<file path="config.mk">
export PLATFORM = asap7
export DESIGN_NAME = mac_seq_ctrl_flat
export DESIGN_NICKNAME = d
export VERILOG_FILES = /design/src/rtl/mac_seq_ctrl_if.sv /design/src/rtl/mac_seq_ctrl.sv /design/src/flat_wrapper.sv
export SDC_FILE = /design/constraint.sdc
export NUM_CORES = 1
export LEC_CHECK = 0
export BUFFER_PORTS_ARGS = -buffer_cell BUFx2_ASAP7_75t_R
export CAP_MARGIN = 20
export CORE_MARGIN = 0.75
export CORE_UTILIZATION = 35
export CORNER = BC
export DETAILED_ROUTE_END_ITERATION = 10
export SLEW_MARGIN = 20
export SYNTH_ARGS = -nofsm -noshare
export SYNTH_HDL_FRONTEND = slang
export SYNTH_SLANG_ARGS = --single-unit
</file>
<file path="constraint.sdc">
# times in ps, capacitances in fF
create_clock -name clk -period 220 [get_ports clk]
set_input_delay 44 -clock clk [delete_from_list [all_inputs] [get_ports clk]]
set_output_delay 44 -clock clk [all_outputs]
set_load 5 [all_outputs]
</file>
<file path="src/rtl/mac_seq_ctrl_if.sv">
// Job/operand handshake and DSP enable bundle between array control and one mac_seq_ctrl.
// The timeout qualifier exists only when MAC_SEQ_TIMEOUT_EN is defined.
interface mac_seq_ctrl_if #(
    parameter int unsigned LEN_W = 8
);
    logic             start;
    logic             start_ready;
    logic [LEN_W-1:0] len;
    logic             op_valid;
    logic             op_ready;
    logic             aen;
    logic             ben;
    logic             men;
    logic             sen;
    logic             sreset;
    logic             busy;
    logic             done;
`ifdef MAC_SEQ_TIMEOUT_EN
    logic             timeout;
`endif

    modport master (
        output start, len, op_valid,
        input  start_ready, op_ready, aen, ben, men, sen, sreset, busy, done
`ifdef MAC_SEQ_TIMEOUT_EN
        , timeout
`endif
    );

    modport slave (
        input  start, len, op_valid,
        output start_ready, op_ready, aen, ben, men, sen, sreset, busy, done
`ifdef MAC_SEQ_TIMEOUT_EN
        , timeout
`endif
    );
endinterface

</file>
<file path="src/rtl/mac_seq_ctrl.sv">
// Sequencer driving the enables of one MAC DSP element through its three register stages.
// Optional stall timeout / abort path enabled by defining MAC_SEQ_TIMEOUT_EN.
module mac_seq_ctrl #(
    parameter int unsigned LEN_W = 8
`ifdef MAC_SEQ_TIMEOUT_EN
    ,
    parameter int unsigned TIMEOUT_CYCLES = 64
`endif
) (
    input  logic           clk,
    input  logic           rst_n,
    mac_seq_ctrl_if.slave  bus
);

`ifdef MAC_SEQ_TIMEOUT_EN
    localparam int unsigned STALL_W = $clog2(TIMEOUT_CYCLES + 1);
`endif

    typedef enum logic [1:0] {
        IDLE  = 2'd0,
        RUN   = 2'd1,
        DRAIN = 2'd2
`ifdef MAC_SEQ_TIMEOUT_EN
        ,
        ABORT = 2'd3
`endif
    } state_t;

    state_t           state_q, state_d;
    logic [LEN_W-1:0] remaining_q, remaining_d;
    logic             v2_q, v2_d;
    logic             l2_q, l2_d;
    logic             sen_q, sen_d;
    logic             sreset_q, sreset_d;
    logic             done_q, done_d;
    logic             start_ready_q, start_ready_d;
    logic             busy_q, busy_d;
    logic             issue;
`ifdef MAC_SEQ_TIMEOUT_EN
    logic [STALL_W-1:0] stall_q, stall_d;
    logic               timeout_q, timeout_d;
`endif

    // A term is issued whenever the feeder presents operands while running.
    assign issue = bus.op_valid & (state_q == RUN);

    always_comb begin
        state_d     = state_q;
        remaining_d = remaining_q;
        v2_d        = issue;
        l2_d        = issue & (remaining_q == LEN_W'(1));
        sen_d       = v2_q & ~l2_q;
        sreset_d    = v2_q & l2_q;
        done_d      = 1'b0;
`ifdef MAC_SEQ_TIMEOUT_EN
        stall_d     = '0;
        timeout_d   = 1'b0;
`endif
        case (state_q)
            IDLE: begin
                if (bus.start) begin
                    if (bus.len != '0) begin
                        remaining_d = bus.len;
                        state_d     = RUN;
                    end else begin
                        done_d = 1'b1;
                    end
                end
            end
            RUN: begin
                if (issue) begin
                    remaining_d = remaining_q - LEN_W'(1);
                    if (remaining_q == LEN_W'(1)) begin
                        state_d = DRAIN;
                    end
                end
`ifdef MAC_SEQ_TIMEOUT_EN
                else begin
                    stall_d = stall_q + STALL_W'(1);
                    if (stall_q == STALL_W'(TIMEOUT_CYCLES - 1)) begin
                        state_d = ABORT;
                    end
                end
`endif
            end
            DRAIN: begin
                if (sreset_q) begin
                    state_d = IDLE;
                    done_d  = 1'b1;
                end
            end
`ifdef MAC_SEQ_TIMEOUT_EN
            // Let in-flight terms settle, then flush the accumulator once.
            ABORT: begin
                if (sreset_q) begin
                    state_d   = IDLE;
                    done_d    = 1'b1;
                    timeout_d = 1'b1;
                end else if (!v2_q && !sen_q) begin
                    sreset_d = 1'b1;
                end
            end
`endif
            default: state_d = IDLE;
        endcase
        start_ready_d = (state_d == IDLE);
        busy_d        = (state_d != IDLE);
    end

    always_ff @(posedge clk or negedge rst_n) begin
        if (!rst_n) begin
            state_q       <= IDLE;
            remaining_q   <= '0;
            v2_q          <= 1'b0;
            l2_q          <= 1'b0;
            sen_q         <= 1'b0;
            sreset_q      <= 1'b0;
            done_q        <= 1'b0;
            start_ready_q <= 1'b1;
            busy_q        <= 1'b0;
`ifdef MAC_SEQ_TIMEOUT_EN
            stall_q       <= '0;
            timeout_q     <= 1'b0;
`endif
        end else begin
            state_q       <= state_d;
            remaining_q   <= remaining_d;
            v2_q          <= v2_d;
            l2_q          <= l2_d;
            sen_q         <= sen_d;
            sreset_q      <= sreset_d;
            done_q        <= done_d;
            start_ready_q <= start_ready_d;
            busy_q        <= busy_d;
`ifdef MAC_SEQ_TIMEOUT_EN
            stall_q       <= stall_d;
            timeout_q     <= timeout_d;
`endif
        end
    end

    assign bus.op_ready    = (state_q == RUN);
    assign bus.aen         = issue;
    assign bus.ben         = issue;
    assign bus.men         = v2_q;
    assign bus.sen         = sen_q;
    assign bus.sreset      = sreset_q;
    assign bus.done        = done_q;
    assign bus.start_ready = start_ready_q;
    assign bus.busy        = busy_q;
`ifdef MAC_SEQ_TIMEOUT_EN
    assign bus.timeout     = timeout_q;
`endif

endmodule

</file>
<file path="src/flat_wrapper.sv">
// flat-port wrapper written by rule: the top's interface ports become plain ports
module mac_seq_ctrl_flat 
#(
    parameter int unsigned LEN_W = 8

)
  (clk, rst_n, bus_start, bus_len, bus_op_valid, bus_start_ready, bus_op_ready, bus_aen, bus_ben, bus_men, bus_sen, bus_sreset, bus_busy, bus_done);
  mac_seq_ctrl_if #(.LEN_W(LEN_W)) bus_i ();
  input  logic clk;
  input  logic rst_n;
  input wire logic [$bits(bus_i.start)-1:0] bus_start;
  input wire logic [$bits(bus_i.len)-1:0] bus_len;
  input wire logic [$bits(bus_i.op_valid)-1:0] bus_op_valid;
  output wire logic [$bits(bus_i.start_ready)-1:0] bus_start_ready;
  output wire logic [$bits(bus_i.op_ready)-1:0] bus_op_ready;
  output wire logic [$bits(bus_i.aen)-1:0] bus_aen;
  output wire logic [$bits(bus_i.ben)-1:0] bus_ben;
  output wire logic [$bits(bus_i.men)-1:0] bus_men;
  output wire logic [$bits(bus_i.sen)-1:0] bus_sen;
  output wire logic [$bits(bus_i.sreset)-1:0] bus_sreset;
  output wire logic [$bits(bus_i.busy)-1:0] bus_busy;
  output wire logic [$bits(bus_i.done)-1:0] bus_done;
  assign bus_i.start = bus_start;
  assign bus_i.len = bus_len;
  assign bus_i.op_valid = bus_op_valid;
  assign bus_start_ready = bus_i.start_ready;
  assign bus_op_ready = bus_i.op_ready;
  assign bus_aen = bus_i.aen;
  assign bus_ben = bus_i.ben;
  assign bus_men = bus_i.men;
  assign bus_sen = bus_i.sen;
  assign bus_sreset = bus_i.sreset;
  assign bus_busy = bus_i.busy;
  assign bus_done = bus_i.done;
  mac_seq_ctrl #(.LEN_W(LEN_W)) u_core (.clk(clk), .rst_n(rst_n), .bus(bus_i));
endmodule
</file>
==> run summary, run 1 <==
status = finished, final reports clean
Clock Latency Late Sink = 35 ps
routed len/inst = 1.54 microns
M4 WL = 20 microns
Cell Area, Synth = 14.4 sq um
simple-gate share of the synthesized area = 18.2%
XOR/XNOR Fraction of Synth Area = 0%
number of distinct library cells after synthesis = 28
critical path required time = 176 ps
Setup crit start kind = flop
slowest CP cell = DFFASRHQNx1
Seq/Total Area, Yosys = 44.9%
Leak Pwr = 9.07 nW
Syn Inst Count = 102
DRT antenna net count = 0
count of state elements after synthesis = 17
Die Footprint = 62.5 sq um
most used flip-flop cell after synthesis = DFFASRHQNx1
Max Clk Rate = 4740 MHz
Slew Viols, Final = 0
Die Ht = 7.91 microns
worst path cell trace = INVx2 -> AND3x4 -> BUFx2
Tightest Pin Transition = 57.9 ps
CORE AREA = 39.6 sq um
cts hold-fix bufs = 0
Pre-antenna DRT Iters = 2
FP Rows = 23
Initial Util = 36.3%
Final Critical Period = 211 ps
DR iter-0 viols = 12
fill cell count = 222
Routed Wire Length = 283 microns
final setup TNS = 0 ps
CP max FO = 11
Top Family by Delay on Critical Path = flip-flops
clock slew seen by the registers of the worst setup and hold paths = 26 ps
fraction of layout cells with a size suffix above 1 = 30.4%
VDD IR-drop max = 3.97 mV
gpl congestion = 0.490
Worst Setup End Kind = primary output
number of global-route vias before repair = 1017
die width = 7.91 microns
nets = 151
# diodes = 0
max incr delay on CP = 56 ps
postcts setup bufs = 0
pin count of the biggest net entering global routing = 18
PostCTS Resize Cnt = 1
clock tree from TritonCTS = done
vias = 1098
Crit Path Class = flop to primary output
TritonCTS buffer count = 3
# setup viols final = 0
main combinational cell family by area after synthesis = compound AO/OA/AOI/OAI gates
Area Overhead vs Synth = 24.5%
pwr/cell area = 16900 nW/um^2
root buffer cell = BUFx2
max cap viols = 0
IO buf count = 20
adder-cell share of the synthesized area = 0%
design area = 17.9 sq um
post-DP HPWL = 224 microns
vias per cell = 5.97
clk buf depth = 2
Clock Skew = 3.15 ps
Overflow after GRT = 0
DRC = 0
CTS sink count = 17
Max transition margin = 81.9%
H-tree Lvls = 1
CP arrival = 167 ps
GRT Total Usage = 6.15%
Buf/Inv on CP = 2
Placed Area = 17.4 sq um
Top Metal Used = M5
Async S/R FF share, synth = 100%
M3 WL = 136 microns
Hold Path Class = input pin to async pin
Syn Area/Cell = 0.141 sq um
count of final hold-check violations = 0
DRT M2 WL = 112 microns
Final Cycle Share = 95.9%
RSZ-0062 raised after global routing = false
io pins = 21
yosys warns = 1
first-pass GRT wire length = 469 microns
compound-cell area share of the yosys netlist = 26.6%
## final cells by class
type / count / area [sq um] / share of cell area (%)
clock buffer: 3 / 0.219 / 1.22
clock inverter: 1 / 0.0875 / 0.489
inverter: 19 / 0.860 / 4.81
multi-input combinational: 59 / 6.55 / 36.6
sequential: 17 / 6.44 / 36.1
tap: 46 / 1.34 / 7.50
tie: 17 / 0.744 / 4.16
timing repair buffer: 22 / 1.63 / 9.14
## logic make-up (layout without fill, tap and decap cells)
family	after synthesis	after routing
flip-flops	17	17
buffers and inverters	25	45
other	1	17
AND/OR/NAND/NOR	28	28
AO/OA/AOI/OAI	31	31
## registers in the layout, indices dropped and copies added, names as in the netlist
register / count
u_core.bus.busy: 1
u_core.bus.sen: 1
u_core.bus.start_ready: 1
u_core.bus.men: 1
u_core.bus.done: 1
u_core.remaining_q: 8
u_core.l2_q: 1
u_core.state_q: 2
u_core.bus.sreset: 1
## layout by cell type (no fill, tap or decap)
| cell type | n |
|---|---|
| NOR2x1 | 2 |
| INVx2 | 2 |
| BUFx3 | 2 |
| OR4x1 | 3 |
| AO22x1 | 1 |
| OA22x2 | 1 |
| OR2x2 | 2 |
| INVx4 | 1 |
| INVx1 | 17 |
| AND3x4 | 1 |
| AO32x1 | 1 |
| OR3x1 | 1 |
| AO22x2 | 1 |
| DFFASRHQNx1 | 17 |
| AOI21x1 | 1 |
| BUFx2 | 23 |
| TIEHIx1 | 17 |
| AND5x1 | 2 |
| OA211x2 | 1 |
| AOI22x1 | 5 |
| AND4x1 | 3 |
| AO21x1 | 6 |
| OA21x2 | 3 |
| AND3x1 | 6 |
| AND2x2 | 4 |
| OR3x2 | 1 |
| OAI21x1 | 4 |
| NAND2x1 | 3 |
| OAI22x1 | 7 |
## metal layers
metal	vias up	global-route usage (%)
M1	410	-
M2	613	14.1
M3	59	12.1
M4	16	1.39
M5	0	2.56
M6	0	0
M7	-	0
## synthesized netlist by cell type (3+ instances only)
master / n / area share, %
AND3x1: 7 / 4.3
AOI22x1: 5 / 5.1
AND4x1: 3 / 2.1
INVx1: 18 / 5.5
OR4x1: 3 / 2.1
BUFx2: 3 / 1.5
OA21x2: 3 / 2.1
NAND2x1: 3 / 1.8
DFFASRHQNx1: 17 / 45
AND2x2: 4 / 2.4
OAI22x1: 7 / 7.1
AO21x1: 6 / 3.7
OAI21x1: 4 / 3.2
## per-stage QoR
stage               utilization, %  total power, mW  instances  hold slack (ps)  setup slack (ps)
finish                        45.2            0.302        184             10.9              9.03
global route                  45.2            0.314        184             11.7              3.55
detailed placement            44.1            0.240        180             35.8              25.1
global placement              44.1            0.241        180             35.5              27.1
floorplan                        -            0.222        118             18.2              26.9
CTS                           44.9            0.303        184             13.3              2.18
## worst paths after layout
check	startpoint	endpoint	slack (ps)	cells past startpoint
worst min-delay path	rst_n	u_core.remaining_q[0]	11	1
min in group clk	bus_len[1]	u_core.remaining_q[1]	23	3
max in group asynchronous	rst_n	u_core.bus.start_ready	176	1
worst max register to register	u_core.state_q[1]	u_core.remaining_q[2]	22	4
worst max-delay path	u_core.state_q[0]	bus_ben	9	3
worst min register to register	u_core.l2_q	u_core.bus.sreset	36	1
## power by group
| part | internal (mW) | total [mW] | switching [mW] | leakage, nW |
|---|---|---|---|---|
| clock network | 0.0215 | 0.0637 | 0.0422 | 0.196 |
| logic | 0.0432 | 0.0868 | 0.0436 | 6.91 |
| registers | 0.121 | 0.151 | 0.0304 | 1.96 |
| total | 0.185 | 0.302 | 0.116 | 9.07 |
(Power assumes the default switching activity.)
==> run 2, diff against run 1 <==
==> constraint.sdc (replaced) <==
# times in ps, capacitances in fF
create_clock -name clk -period 240 [get_ports clk]
set_input_delay 48 -clock clk [delete_from_list [all_inputs] [get_ports clk]]
set_output_delay 48 -clock clk [all_outputs]
set_load 5 [all_outputs]
==> run 2 against run 1 <==
  * Critical endpoint is now bus_aen
  * Sequential cell count is the same
  * Setup slack better by 0.50 ps
  * Core utilization is 0.52 points lower
  * Sequential share of layout area increased by 0.42 points
  * Final cell count is 0.54% lower
  * Wire length down 3.5%
  * Die area stayed put
==> run summary, run 2 (same netlist as run 1, synthesis figures left out) <==
post-DP HPWL = 214 microns
clock tree from TritonCTS = done
CORE AREA = 39.6 sq um
pwr/cell area = 15600 nW/um^2
Crit. path cell count = 3
clk buf depth = 2
number of global-route vias before repair = 983
final core occ = 44.7%
largest register by flop count = u_core.remaining_q
FP Rows = 23
# setup viols final = 0
Non-Filler Instances = 183
RSZ-0062 raised after global routing = false
Tightest Pin Transition = 57.8 ps
Initial Util = 36.3%
worst path cell trace = INVx2 -> AND3x2 -> BUFx2
critical path required time = 192 ps
nets = 150
CP arrival = 182 ps
Final Cycle Share = 96.0%
Hold Path Class = input pin to async pin
final setup TNS = 0 ps
slowest CP cell = DFFASRHQNx1
Slew Viols, Final = 0
R2R depth = 4
first-pass GRT wire length = 453 microns
biggest regs = u_core.remaining_q (8), u_core.state_q (2)
gpl congestion = 0.485
Overflow after GRT = 0
# diodes = 0
DR iter-0 viols = 34
routed len/inst = 1.49 microns
Buf/Inv on CP = 2
register area = 6.44 sq um
io pins = 21
CTS sink count = 17
vias = 1085
Routed Wire Length = 273 microns
Die Footprint = 62.5 sq um
Largest register FFs = 8
Worst Setup End Kind = primary output
Crit Path Class = flop to primary output
max incr delay on CP = 56 ps
clock slew seen by the registers of the worst setup and hold paths = 26 ps
IO buf count = 20
PostCTS Resize Cnt = 1
root buffer cell = BUFx2
Max transition margin = 81.9%
M4 WL = 18 microns
Final Critical Period = 230 ps
Clock Skew = 2.92 ps
postcts setup bufs = 0
M3 WL = 130 microns
VDD IR-drop max = 3.93 mV
DRT antenna net count = 0
Setup crit start kind = flop
Clock Latency Late Sink = 35 ps
most frequent cells in the layout = 23 x BUFx2, 18 x INVx1, 17 x DFFASRHQNx1, 17 x TIEHIx1, 7 x OAI22x1
status = finished, final reports clean
CP max FO = 14
dpl cells = 179
die width = 7.91 microns
multi-input logic area = 6.44 sq um
fraction of layout cells with a size suffix above 1 = 29.2%
GRT Total Usage = 6.02%
commonest non-fill, non-tap cell in the layout = BUFx2
Pre-antenna DRT Iters = 4
cts hold-fix bufs = 0
DRT M2 WL = 108 microns
DRC = 0
Max Clk Rate = 4340 MHz
pin count of the biggest net entering global routing = 18
H-tree Lvls = 1
Die Ht = 7.91 microns
fill cell count = 225
vias per cell = 5.93
max cap viols = 0
Top Family by Delay on Critical Path = flip-flops
Leak Pwr = 8.86 nW
Area Overhead vs Synth = 23.0%
TritonCTS buffer count = 3
count of final hold-check violations = 0
## run 2: cell count changes in the layout (fill, tap and decap cells not counted), sizes merged
cell,previous run,this run
BUF,25,24
## run 2: worst paths after layout
path	from	slack, ps	end
max	u_core.state_q[0]	10	bus_aen
min	rst_n	16	u_core.remaining_q[0]
max reg2reg	u_core.state_q[1]	47	u_core.remaining_q[2]
min reg2reg	u_core.l2_q	36	u_core.bus.sreset
max in group asynchronous	rst_n	192	u_core.bus.start_ready
min in group clk	bus_len[7]	27	u_core.remaining_q[7]
## run 2: where the power goes
| group | total (mW) | internal, mW | switching [mW] |
|---|---|---|---|
| clock network | 0.0592 | 0.0198 | 0.0394 |
| registers | 0.139 | 0.111 | 0.0279 |
| logic | 0.0785 | 0.0389 | 0.0396 |
| total | 0.276 | 0.169 | 0.107 |
## run 2: final cells by class
cell class	count	share of cell area, %
Clock inverter	1	0.495
Clock buffer	3	1.24
Tap cell	46	7.59
Timing Repair Buffer	21	8.75
Inverter	19	4.79
Multi-Input combinational cell	59	36.5
Tie cell	17	4.21
Sequential cell	17	36.5
## run 2: metrics by stage
stage	worst slack (ps)	power [mW]	hold slack [ps]	area (sq um)
after floorplan	42.9	0.203	22.2	15.1
after global placement	37.7	0.220	35.6	17.4
after detailed placement	34.5	0.220	35.6	17.4
after CTS	10.7	0.277	16.5	17.7
after global routing	2.40	0.287	14.7	17.7
final	9.53	0.276	15.6	17.7
## run 2: routing by layer
metal | vias to the layer above | track usage (%) | share of wire [%]
M7 | - | 0 | 0
M6 | 0 | 0 | 0
M5 | 0 | 2.71 | 5.5
M4 | 17 | 1.18 | 6.6
M3 | 54 | 11.4 | 48
M2 | 606 | 14.3 | 40
M1 | 408 | - | -
## run 2: worst register-to-register path: cells and delay by family (launching register included)
kind	cells	stage delay [ps]
DFF	1	65
AOI/OAI and AO/OA	2	54
and+or+nand+nor	2	65
==> run 3, diff against run 2 <==
--- a/config.mk
+++ b/config.mk
@@ -8,9 +8,10 @@
 export BUFFER_PORTS_ARGS = -buffer_cell BUFx2_ASAP7_75t_R
 export CAP_MARGIN = 20
 export CORE_MARGIN = 0.75
-export CORE_UTILIZATION = 35
+export CORE_UTILIZATION = 55
 export CORNER = BC
 export DETAILED_ROUTE_END_ITERATION = 10
+export PLACE_DENSITY = 0.8
 export SLEW_MARGIN = 20
 export SYNTH_ARGS = -nofsm -noshare
 export SYNTH_HDL_FRONTEND = slang
==> run 3 against run 2 <==
  * Die area is 30% lower
  * Non-clock buffer count up 1
  * Clock skew shrank 0.66 ps
  * Global-route usage increased by 2.1 points
  * Combinational power shrank 0.6%
  * Worst hold slack improved by 3.7 ps
  * Sequential cell count stayed put
  * Critical path type unchanged
==> run summary, run 3 (same netlist as run 1, synthesis figures left out) <==
status = finished, final reports clean
DR iter-0 viols = 52
Max Clk Rate = 4610 MHz
clk buf depth = 2
pwr/cell area = 16800 nW/um^2
CORE AREA = 24.7 sq um
Comb power frac = 26.4%
IO buf count = 20
Setup crit start kind = flop
vias = 1106
Die Ht = 6.61 microns
final setup TNS = 0 ps
largest register by flop count = u_core.remaining_q
CP arrival = 169 ps
most frequent cells in the layout = 23 x BUFx2, 18 x INVx1, 17 x DFFASRHQNx1, 17 x TIEHIx1
gpl congestion = 0.516
CTS sink count = 17
Hold Path Class = input pin to async pin
Routed Wire Length = 262 microns
Clock power frac = 26.5%
Psw = 0.101 mW
Tot Pwr = 0.296 mW
Buf/Inv on CP = 2
commonest non-fill, non-tap cell in the layout = BUFx2
RSZ-0062 raised after global routing = false
nets = 151
Pre-antenna DRT Iters = 3
worst path cell trace = NAND2x1 -> INVx1 -> BUFx2
Slew Viols, Final = 0
Switching Share = 34.1%
PostCTS Resize Cnt = 0
io pins = 21
Max transition margin = 82.1%
die width = 6.61 microns
fraction of layout cells with a size suffix above 1 = 29.0%
first-pass GRT wire length = 440 microns
Leak Pwr = 9.06 nW
fill cell count = 150
max cap viols = 0
slowest CP cell = DFFASRHQNx1
Overflow after GRT = 0
root buffer cell = BUFx2
VDD IR-drop max = 7.64 mV
Largest register FFs = 8
critical path required time = 192 ps
Clock Skew = 2.26 ps
TritonCTS buffer count = 3
pin count of the biggest net entering global routing = 18
Initial Util = 58.2%
Clock Latency Late Sink = 33 ps
cts hold-fix bufs = 0
postcts setup bufs = 0
Cell Int Power = 0.195 mW
count of final hold-check violations = 0
Top Family by Delay on Critical Path = flip-flops
biggest regs = u_core.remaining_q (8), u_core.state_q (2)
number of global-route vias before repair = 1012
Final Cycle Share = 90.3%
max incr delay on CP = 64 ps
Final Critical Period = 217 ps
GRT Total Usage = 8.16%
Die Footprint = 43.7 sq um
Tightest Pin Transition = 57.3 ps
Crit Path Class = flop to primary output
vias per cell = 6.36
post-DP HPWL = 219 microns
CP max FO = 9
DRT antenna net count = 0
routed len/inst = 1.51 microns
FP Rows = 18
clock slew seen by the registers of the worst setup and hold paths = 21 ps
Area Overhead vs Synth = 22.5%
clock tree from TritonCTS = done
Flop pwr share = 47.1%
# diodes = 0
# setup viols final = 0
DRC = 0
Worst Setup End Kind = primary output
H-tree Lvls = 1
-- run 3: changes by cell type in the layout (fill, tap and decap cells not counted), sizes merged --
cell	change
BUF	+2
INV	-1
-- run 3: layer usage --
layer / routed length (microns) / vias up / global-route usage (%)
M1: - / 410 / -
M2: 91 / 595 / 19.3
M3: 122 / 92 / 15.9
M4: 39 / 9 / 2.27
M5: 8 / 0 / 2.56
M6: 0 / 0 / 0
M7: 0 / - / 0
-- run 3: layout make-up --
| cell class | count | area (sq um) | area share (%) |
|---|---|---|---|
| tie | 17 | 0.744 | 4.23 |
| clock buffer | 4 | 0.452 | 2.57 |
| multi-input combinational | 59 | 6.43 | 36.5 |
| tap | 36 | 1.05 | 5.97 |
| inverter | 19 | 0.846 | 4.81 |
| sequential | 17 | 6.44 | 36.6 |
| timing repair buffer | 22 | 1.63 | 9.28 |
-- run 3: final timing paths --
| kind | from | to | slack (ps) | depth (start not counted) |
|---|---|---|---|---|
| hold / removal | rst_n | u_core.l2_q | 19 | 1 |
| hold reg to reg | u_core.l2_q | u_core.bus.sreset | 38 | 1 |
| setup reg to reg | u_core.state_q[1] | u_core.remaining_q[2] | 50 | 4 |
| min in group clk | bus_len[7] | u_core.remaining_q[7] | 29 | 3 |
| setup / recovery | u_core.state_q[1] | bus_op_ready | 23 | 3 |
| max in group asynchronous | rst_n | u_core.bus.start_ready | 193 | 1 |
-- run 3: worst register-to-register path, stage by stage, from the launching register on --
cell and delay (ps):
DFFASRHQNx1 64, AND3x1 33, OA21x2 34, OR2x2 30, AO22x2 20
-- run 3: power groups by stage --
stage / Combinational, mW / Clock [mW] / Sequential, mW
after floorplan: 0.0661 / 0 / 0.137
after global placement: 0.0769 / 0 / 0.142
after detailed placement: 0.0779 / 0 / 0.142
after CTS: 0.0780 / 0.0795 / 0.139
after global routing: 0.0826 / 0.0831 / 0.141
final: 0.0780 / 0.0785 / 0.139
-- run 3: through the flow --
stage	hold WS, ps	worst slack, ps	area [sq um]	instances	utilization [%]
3_3_place_gp	37.2	47.6	17.1	170	69.5
4_1_cts	19.2	23.9	17.6	174	71.3
6_report	19.3	23.2	17.6	174	71.3
5_1_grt	18.4	17.1	17.6	174	71.3
2_1_floorplan	22.2	42.9	15.1	118	-
3_5_place_dp	38.2	45.8	17.1	170	69.5
